==> src/rtl/multisim_pull_arbiter.sv <==
// Purpose: shares one pull-style source among NUM_PORTS consumers via a one-entry hold register and round-robin grants.
// Latency: 1 cycle from source to consumer (registered). The first beat of a grant comes at least 1 cycle after the request.
// Backpressure: src_rdy is high when the hold register is empty or is draining this cycle. A release costs one IDLE cycle.
//
// Ports:
//   clk, rst_n          clock; asynchronous active-low reset
//   src_vld/src_rdy     source handshake; src_data is captured on src_vld && src_rdy
//   src_data            source payload
//   cons_rdy[i]         consumer i requests a grant and is ready to take a beat
//   cons_vld[i]         beat offered to consumer i; at most one bit is set
//   cons_data           shared payload bus, always equal to the hold register
//   grant_id            current grant, or the last grant while idle
//   busy                high while a consumer holds the grant
module multisim_pull_arbiter #(
  parameter int NUM_PORTS  = 4,
  parameter int DATA_WIDTH = 64,
  parameter int MAX_BURST  = 4
) (
  input  logic                          clk,
  input  logic                          rst_n,
  input  logic                          src_vld,
  input  logic [DATA_WIDTH-1:0]         src_data,
  output logic                          src_rdy,
  input  logic [NUM_PORTS-1:0]          cons_rdy,
  output logic [NUM_PORTS-1:0]          cons_vld,
  output logic [DATA_WIDTH-1:0]         cons_data,
  output logic [$clog2(NUM_PORTS)-1:0]  grant_id,
  output logic                          busy
);

  localparam int GW = $clog2(NUM_PORTS);
  localparam int BW = $clog2(MAX_BURST + 1);

  typedef enum logic {
    ST_IDLE  = 1'b0,
    ST_GRANT = 1'b1
  } state_t;

  state_t                  state_q,      state_d;
  logic                    hold_vld_q,   hold_vld_d;
  logic [DATA_WIDTH-1:0]   hold_data_q,  hold_data_d;
  logic [GW-1:0]           grant_id_q,   grant_id_d;
  logic [GW-1:0]           last_grant_q, last_grant_d;
  logic [BW-1:0]           beat_cnt_q,   beat_cnt_d;

  logic                    xfer;
  logic                    src_acc;
  logic                    release_grant;
  logic                    rr_found;
  logic [GW-1:0]           rr_winner;

  // A beat moves to the consumer only while it holds the grant and is ready.
  assign xfer    = (state_q == ST_GRANT) && hold_vld_q && cons_rdy[grant_id_q];
  // Gating with rst_n keeps the source stalled while reset is asserted.
  assign src_rdy = rst_n && (!hold_vld_q || xfer);
  assign src_acc = src_vld && src_rdy;

  assign cons_data = hold_data_q;
  assign grant_id  = grant_id_q;
  assign busy      = (state_q == ST_GRANT);

  always_comb begin
    cons_vld = '0;
    for (int i = 0; i < NUM_PORTS; i++) begin
      cons_vld[i] = (state_q == ST_GRANT) && hold_vld_q && (grant_id_q == GW'(i));
    end
  end

  // Hold register. A load takes priority over a drain in the same cycle.
  // Both can happen together, so a full-rate stream has no bubble.
  always_comb begin
    hold_vld_d  = hold_vld_q;
    hold_data_d = hold_data_q;
    if (src_acc) begin
      hold_vld_d  = 1'b1;
      hold_data_d = src_data;
    end else if (xfer) begin
      hold_vld_d  = 1'b0;
    end
  end

  // Round-robin search. It starts one past the last granted port and wraps,
  // so the port that was just served has the lowest priority next time.
  always_comb begin
    logic [GW-1:0] idx;
    rr_found  = 1'b0;
    rr_winner = last_grant_q;
    idx       = '0;
    for (int k = 1; k <= NUM_PORTS; k++) begin
      idx = GW'((int'(last_grant_q) + k) % NUM_PORTS);
      if (!rr_found && cons_rdy[idx]) begin
        rr_found  = 1'b1;
        rr_winner = idx;
      end
    end
  end

  always_comb begin
    state_d       = state_q;
    grant_id_d    = grant_id_q;
    last_grant_d  = last_grant_q;
    beat_cnt_d    = beat_cnt_q;
    release_grant = 1'b0;
    case (state_q)
      ST_IDLE: begin
        if (rr_found) begin
          grant_id_d = rr_winner;
          beat_cnt_d = '0;
          state_d    = ST_GRANT;
        end
      end
      ST_GRANT: begin
        if (xfer) begin
          beat_cnt_d = beat_cnt_q + BW'(1);
          if (beat_cnt_q == BW'(MAX_BURST - 1)) begin
            release_grant = 1'b1;
          end
        end else if (!cons_rdy[grant_id_q]) begin
          // The consumer withdrew. Any pending hold entry stays for the next owner.
          release_grant = 1'b1;
        end
        // If the consumer is ready but the register is empty, keep the grant
        // and wait for the source.
      end
      default: begin
        state_d = ST_IDLE;
      end
    endcase
    if (release_grant) begin
      last_grant_d = grant_id_q;
      beat_cnt_d   = '0;
      state_d      = ST_IDLE;
    end
  end

  always_ff @(posedge clk or negedge rst_n) begin
    if (!rst_n) begin
      state_q      <= ST_IDLE;
      hold_vld_q   <= 1'b0;
      hold_data_q  <= '0;
      grant_id_q   <= '0;
      last_grant_q <= GW'(NUM_PORTS - 1);
      beat_cnt_q   <= '0;
    end else begin
      state_q      <= state_d;
      hold_vld_q   <= hold_vld_d;
      hold_data_q  <= hold_data_d;
      grant_id_q   <= grant_id_d;
      last_grant_q <= last_grant_d;
      beat_cnt_q   <= beat_cnt_d;
    end
  end

  // Only the granted port may ever see valid.
  a_cons_vld_onehot : assert property (@(posedge clk) disable iff (!rst_n) $onehot0(cons_vld));

endmodule

==> config.mk <==
export PLATFORM = asap7
export DESIGN_NAME = multisim_pull_arbiter
export DESIGN_NICKNAME = d
export VERILOG_FILES = /design/src/rtl/multisim_pull_arbiter.sv
export SDC_FILE = /design/constraint.sdc
export NUM_CORES = 1
export LEC_CHECK = 0
export BUFFER_PORTS_ARGS = -buffer_cell BUFx2_ASAP7_75t_R
export CORE_UTILIZATION = 51
export CORNER = WC
export DETAILED_ROUTE_END_ITERATION = 10
export GPL_TIMING_DRIVEN = 1
export PLACE_DENSITY = 0.79
export SLEW_MARGIN = 10
export SYNTH_ARGS = -nofsm -noshare
export SYNTH_HDL_FRONTEND = slang
export SYNTH_SLANG_ARGS = --single-unit
==> constraint.sdc <==
# times in ps, capacitances in fF
create_clock -name clk -period 520 [get_ports clk]
set_input_delay 104 -clock clk [delete_from_list [all_inputs] [get_ports clk]]
set_output_delay 104 -clock clk [all_outputs]
set_load 2 [all_outputs]
==> flow_summary.json, run 1 <==
{
  "outcome": "complete, no violations",
  "synthCells": 355,
  "grt_pass1_vias": 3833,
  "grt_overflow": 0,
  "routed_via_density": 6.27,
  "tritoncts": "built",
  "power.total_uw": 655,
  "cts_made_buffers": 9,
  "clock-root-buffer": "BUFx2",
  "io_pins": 143,
  "yosys_warnings": 1,
  "multi_input_area_um2": 17.6,
  "nFillCells": 560,
  "seqCellArea_um2": 27.7,
  "fin_skew_ps": 9.38,
  "drc": 0,
  "grt_pass1_wl_um": 1840,
  "path_max_fanout": 5,
  "synth_top_area_share": 0.544,
  "final_util": 0.694,
  "wirelength_um": 1160,
  "dieHeight_um": 12.0,
  "n_antenna_cell": 0,
  "final-setup-viol-count": 0,
  "arrival_ps": 410,
  "max_cap_viol_count": 0,
  "stdcell_area_um2": 67.1,
  "netlist_area_um2": 50.9,
  "drt.antenna.violating_nets": 0,
  "path_class": "flip-flop to output port",
  "holdWs_ps": 27.4,
  "dr.pass1.iters": 3,
  "hold_viol": 0,
  "max-vdd-ir-drop_v": 0.00334,
  "core_area_um2": 96.6,
  "path_clk_slew_ps": 59,
  "grt_usage": 0.0971,
  "required_ps": 416,
  "relSlewSlack": 0.348,
  "cts_sinks": 73,
  "drive_above_1_share": 0.400,
  "fmax_mhz": 1950,
  "die_w_um": 12.0,
  "power_density_nw_per_um2": 9760,
  "min_period_ps": 514,
  "grt_setup_unrepaired": "true",
  "grt_max_degree": 75,
  "synth_seq_cells": 73,
  "cp-start-kind": "flip-flop",
  "fin_crit_sh": 0.988,
  "place_area_um2": 65.1,
  "die_area_um2": 144,
  "nNetsFinal": 641,
  "p_leak_nw": 614,
  "finalMaxSlewViolations": 0,
  "h-tree-depth": 3,
  "yosysSeqAreaShare": 0.544,
  "dpl.hpwl_um": 848,
  "wl_per_cell_um": 1.79,
  "std_cell_rows": 36,
  "num_vias": 4055,
  "hold_path.class": "primary input to flip-flop",
  "synthDistinctLibCells": 28,
  "routabilityCongestion": 0.533,
  "endpoint_kind": "output port",
  "start_util": 0.527,
  "clockBufferDepth": 2,
  "holdBufCountCts": 0,
  "drt_iter0_drc": 136,
  "yosys.area.top_type": "DFFASRHQNx1",
  "portBuffers": 142,
  "worst_pin_slew_ps": 209,
  "clk_latency_ps": 97,
  "syn_area_per_cell_um2": 0.143,
  "ys_top_cells_by_area": "DFFASRHQNx1 (54%), AND3x1 (12%), AO21x2 (7.4%)",
  "area_delta_synth_final_pct": 31.8
}
-- cell families after synthesis --
logic type,after synthesis,share of synthesized area
and+or+nand+nor,91,0.162
buffers and inverters,100,0.110
other,1,0.000859
DFF,73,0.544
AOI/OAI and AO/OA,90,0.183
-- timing repair --
action                     4_1_cts  5_1_grt
pin swaps                        3        0
hold endpoints to repair         0        0
setup endpoints to repair        1        2
gates resized for setup          3        0
setup buffers                    5        1
-- critical path, stage by stage, from the launching register on --
cell and delay (ps):
DFFASRHQNx1 133, AND2x2 50, AO211x2 39, AO31x2 35
AND2x4 30, BUFx6f 25
-- Yosys cell counts --
library cell  instances
INVx1                74
DFFASRHQNx1          73
AND3x1               68
AO21x2               37
AO21x1               33
BUFx2                15
AND2x2                8
BUFx6f                6
AND4x1                3
AO32x1                3
AOI21x1               3
BUFx3                 3
OA211x2               3
OA21x2                3
OAI21x1               3
OR4x1                 3
AO211x2               2
AO22x1                2
NAND2x1               2
NOR3x1                2
OR3x1                 2
AO31x2                1
INVx2                 1
INVx3                 1
NAND2x2               1
NOR2x1                1
OR2x2                 1
TIEHIx1               1
-- registers in the layout (all words and copies together) (netlist names) --
name / cells
cons_data: 64
beat_cnt_q: 3
last_grant_q: 2
busy: 1
hold_vld_q: 1
grant_id: 2
-- cell usage in the layout, fill, tap and decap left out, types with 7 or more instances in the layout --
cell type / synthesis / final
AO21x1: 33 / 33
AND2x2: 8 / 7
BUFx2: 15 / 158
AO21x2: 37 / 37
INVx1: 74 / 74
AND3x1: 68 / 68
TIEHIx1: 1 / 73
DFFASRHQNx1: 73 / 73
-- layer usage --
layer  up-vias  routed length (um)  GRT usage  share of wire
M7           -                   0          0              0
M6           0                   0          0              0
M5           0                  93     0.0556          0.080
M4         106                 122     0.0350           0.11
M3         302                 562      0.190           0.49
M2        2135                 378      0.199           0.33
M1        1512                   -          -              -
-- power breakdown --
part	switching, mW	leakage (nW)	total, mW	internal, mW
logic	0.180	424	0.340	0.160
registers	0.0249	169	0.241	0.216
clock network	0.0479	21.5	0.0740	0.0260
-- layout make-up --
cell class                 instances  share of cell area
clock inverter                     5             0.00696
inverter                          76              0.0502
timing repair buffer             156               0.174
sequential                        73               0.413
tie                               73              0.0476
clock buffer                      11              0.0139
tap                               72              0.0313
multi-input combinational        181               0.263
-- final timing paths --
| path | start | to | slack (ps) | cells after the start |
|---|---|---|---|---|
| max in group asynchronous | rst_n | last_grant_q[0]$_DFFE_PN1P_ | 342 | 2 |
| setup reg to reg | grant_id[1]$_DFFE_PN0P_ | cons_data[45]$_DFFE_PN0P_ | 22 | 7 |
| setup / recovery | grant_id[1]$_DFFE_PN0P_ | src_rdy | 6 | 5 |
| min in group asynchronous | rst_n | cons_data[38]$_DFFE_PN0P_ | 64 | 2 |
| hold reg to reg | beat_cnt_q[2]$_DFFE_PN0P_ | beat_cnt_q[2]$_DFFE_PN0P_ | 94 | 2 |
| hold / removal | src_vld | hold_vld_q$_DFFE_PN0P_ | 27 | 3 |
-- metrics by stage --
step	setup WS, ps	std cells	TNS (ps)
2_1_floorplan	61.5	427	0
3_5_place_dp	35.7	625	0
5_1_grt	-7.50	647	-7.50
3_3_place_gp	44.4	625	0
4_1_cts	0.479	646	0
6_report	6.50	647	0
Note: power is estimated with default switching activity, not from simulation.
==> run 2, diff against run 1 <==
ABC_AREA = 1   (was unset)
ABC_CLOCK_PERIOD_IN_PS = 520   (was unset)
BUFFER_PORTS_ARGS = unset   (was -buffer_cell BUFx2_ASAP7_75t_R)
CORE_UTILIZATION = 55   (was 51)
DONT_BUFFER_PORTS = 1   (was unset)
PLACE_DENSITY = 0.7   (was 0.79)
==> run 2 against run 1 <==
Against the previous run: combinational power shrank 14%; design area rose by 3.2%; cell count is 9.3% lower; clock skew increased by 0.12 ps; worst setup slack better by 19 ps; flip-flop and latch count unchanged; largest power group unchanged.
==> flow_summary.json, run 2 <==
{
  "holdWs_ps": 8.76,
  "finalMaxSlewViolations": 0,
  "drt.antenna.violating_nets": 0,
  "yosysMostFrequentCell": "INVx1",
  "grt_pass1_wl_um": 1800,
  "clockBufferDepth": 2,
  "grt_overflow": 0,
  "dpl.hpwl_um": 813,
  "max_cap_viol_count": 0,
  "die_w_um": 12.6,
  "n_antenna_cell": 0,
  "dr.pass1.iters": 4,
  "arrival_ps": 390,
  "outcome": "complete, no violations",
  "routed_via_density": 6.43,
  "cp-start-kind": "flip-flop",
  "synthTopCellsByCount": "INVx1 (76), OAI21x1 (75), DFFASRHQNx1 (73)",
  "hold_path.class": "primary input to flip-flop",
  "async_reset_ff_frac": 1.00,
  "tritoncts": "built",
  "fmax_mhz": 2020,
  "power_density_nw_per_um2": 9270,
  "cp_slowest_stage_delay_ps": 110,
  "crit_slowest_cell": "DFFASRHQNx1",
  "place_area_um2": 63.5,
  "grt_usage": 0.0868,
  "drt_iter0_drc": 56,
  "p_leak_nw": 543,
  "path_class": "flip-flop to output port",
  "fin_tns_setup_ps": 0,
  "h-tree-depth": 3,
  "start_util": 0.572,
  "grt_max_degree": 74,
  "hold_viol": 0,
  "worst_pin_slew_ps": 161,
  "netlist_area_um2": 61.8,
  "clock-root-buffer": "BUFx2",
  "yosys_warnings": 1,
  "syn_area_per_cell_um2": 0.159,
  "portBuffers": 0,
  "fin_crit_sh": 0.950,
  "synthDistinctLibCells": 26,
  "mostFrequentLayoutCells": "INVx1 (76), OAI21x1 (75), DFFASRHQNx1 (73), TIEHIx1 (73), NAND3x1 (64)",
  "max-vdd-ir-drop_v": 0.00384,
  "nNetsFinal": 577,
  "path_clk_slew_ps": 58,
  "dieHeight_um": 12.6,
  "clk_latency_ps": 95,
  "path_max_fanout": 6,
  "hold_end": "cons_data[51]$_DFFE_PN0P_",
  "routabilityCongestion": 0.530,
  "min-delay-start": "src_data[51]",
  "final_util": 0.640,
  "wl_per_cell_um": 1.91,
  "r2r-start": "grant_id[0]$_DFFE_PN0P_",
  "grt_setup_unrepaired": "true",
  "ys_top_cells_by_area": "DFFASRHQNx1 (45%), NAND3x1 (17%), OAI21x1 (14%)",
  "final_common_cell": "INVx1",
  "io_pins": 143,
  "fin_skew_ps": 9.50,
  "std_cell_rows": 38,
  "synthCells": 390,
  "grt_pass1_vias": 3515,
  "path_cells": "BUFx6f, INVx8, NAND2x2, AOI21x1, OAI21x1, AOI21x1, BUFx6f",
  "cts_made_buffers": 9,
  "reg2reg_slack_ps": 42,
  "drive_above_1_share": 0.180,
  "stdcell_area_um2": 69.2,
  "relSlewSlack": 0.496,
  "core_area_um2": 108,
  "wirelength_um": 1120,
  "yosysSeqAreaShare": 0.448,
  "die_area_um2": 159,
  "cts_sinks": 73,
  "min_period_ps": 494,
  "crit-reg2reg-capture": "cons_data[9]$_DFFE_PN0P_",
  "largest_reg_flops": 64,
  "finalWorstSetupSlack_ps": 25.8,
  "final-setup-viol-count": 0,
  "rr_worst_depth": 10,
  "nFillCells": 587,
  "hold_depth": 2,
  "drc": 0,
  "num_vias": 3775,
  "area_delta_synth_final_pct": 11.9,
  "yosys.area.top_type": "DFFASRHQNx1",
  "synthFlopType": "DFFASRHQNx1",
  "required_ps": 416,
  "synth_top_area_share": 0.448,
  "endpoint_kind": "output port",
  "pre_cts_ws_ps": 34.5,
  "synth_seq_cells": 73
}
run 2: critical path: cells and delay by family (launching register included):
family                 cells  cell delay (ps)
and+or+nand+nor            1               14
AOI/OAI and AO/OA          3               72
buffers and inverters      3               96
DFF                        1              110
run 2: cell families (layout without fill, tap and decap cells):
| family | after synthesis | in the layout | synth area share |
|---|---|---|---|
| compound gates | 93 | 93 | 0.174 |
| xor+xnor | 3 | 3 | 0.00778 |
| buf+inv | 105 | 154 | 0.129 |
| flops | 73 | 73 | 0.448 |
| other cells | 1 | 73 | 0.000707 |
| simple gates | 115 | 115 | 0.241 |
run 2: final cells by class:
type,instances,area [um2],share of cell area
clock buffers,11,1.04,0.0150
clock inverters,5,0.452,0.00653
inverters,79,3.59,0.0518
multi-input cells,211,26.3,0.379
flip-flops and latches,73,27.7,0.400
well taps,76,2.22,0.0320
tie cells,73,3.19,0.0461
repair buffers,59,4.78,0.0691
run 2: routing by layer:
metal	GRT usage	vias to the layer above	wire length, um
M5	0.0455	0	83
M4	0.0387	88	115
M1	-	1392	-
M2	0.190	2048	393
M7	0	-	0
M3	0.158	247	532
M6	0	0	0
run 2: worst max path at each step:
stage / start / end / cells after the start
final: grant_id[0]$_DFFE_PN0P_ / src_rdy / 7
after global routing: grant_id[0]$_DFFE_PN0P_ / src_rdy / 7
after CTS: grant_id[0]$_DFFE_PN0P_ / src_rdy / 7
after detailed placement: grant_id[0]$_DFFE_PN0P_ / cons_data[7]$_DFFE_PN0P_ / 8
after global placement: grant_id[0]$_DFFE_PN0P_ / cons_data[0]$_DFFE_PN0P_ / 8
after floorplan: grant_id[0]$_DFFE_PN0P_ / src_rdy / 7
run 2: power breakdown:
| part | internal [mW] | total, mW | leakage, nW | switching [mW] |
|---|---|---|---|---|
| Sequential | 0.220 | 0.274 | 170 | 0.0539 |
| Clock | 0.0293 | 0.0767 | 23.5 | 0.0473 |
| Combinational | 0.101 | 0.291 | 350 | 0.189 |
| Total | 0.350 | 0.641 | 543 | 0.290 |
run 2: repair_timing:
item	in CTS	in global routing
setup buffers	7	3
endpoints found under the setup margin	1	1
hold buffers	1	40
cloned	1	0
pin swaps	2	5
hold endpoints to repair	73	40
run 2: per-stage QoR:
stage / total power [mW] / cells
finish: 0.641 / 587
global placement: 0.545 / 519
floorplan: 0.551 / 462
global route: 0.670 / 587
CTS: 0.637 / 544
detailed placement: 0.550 / 519
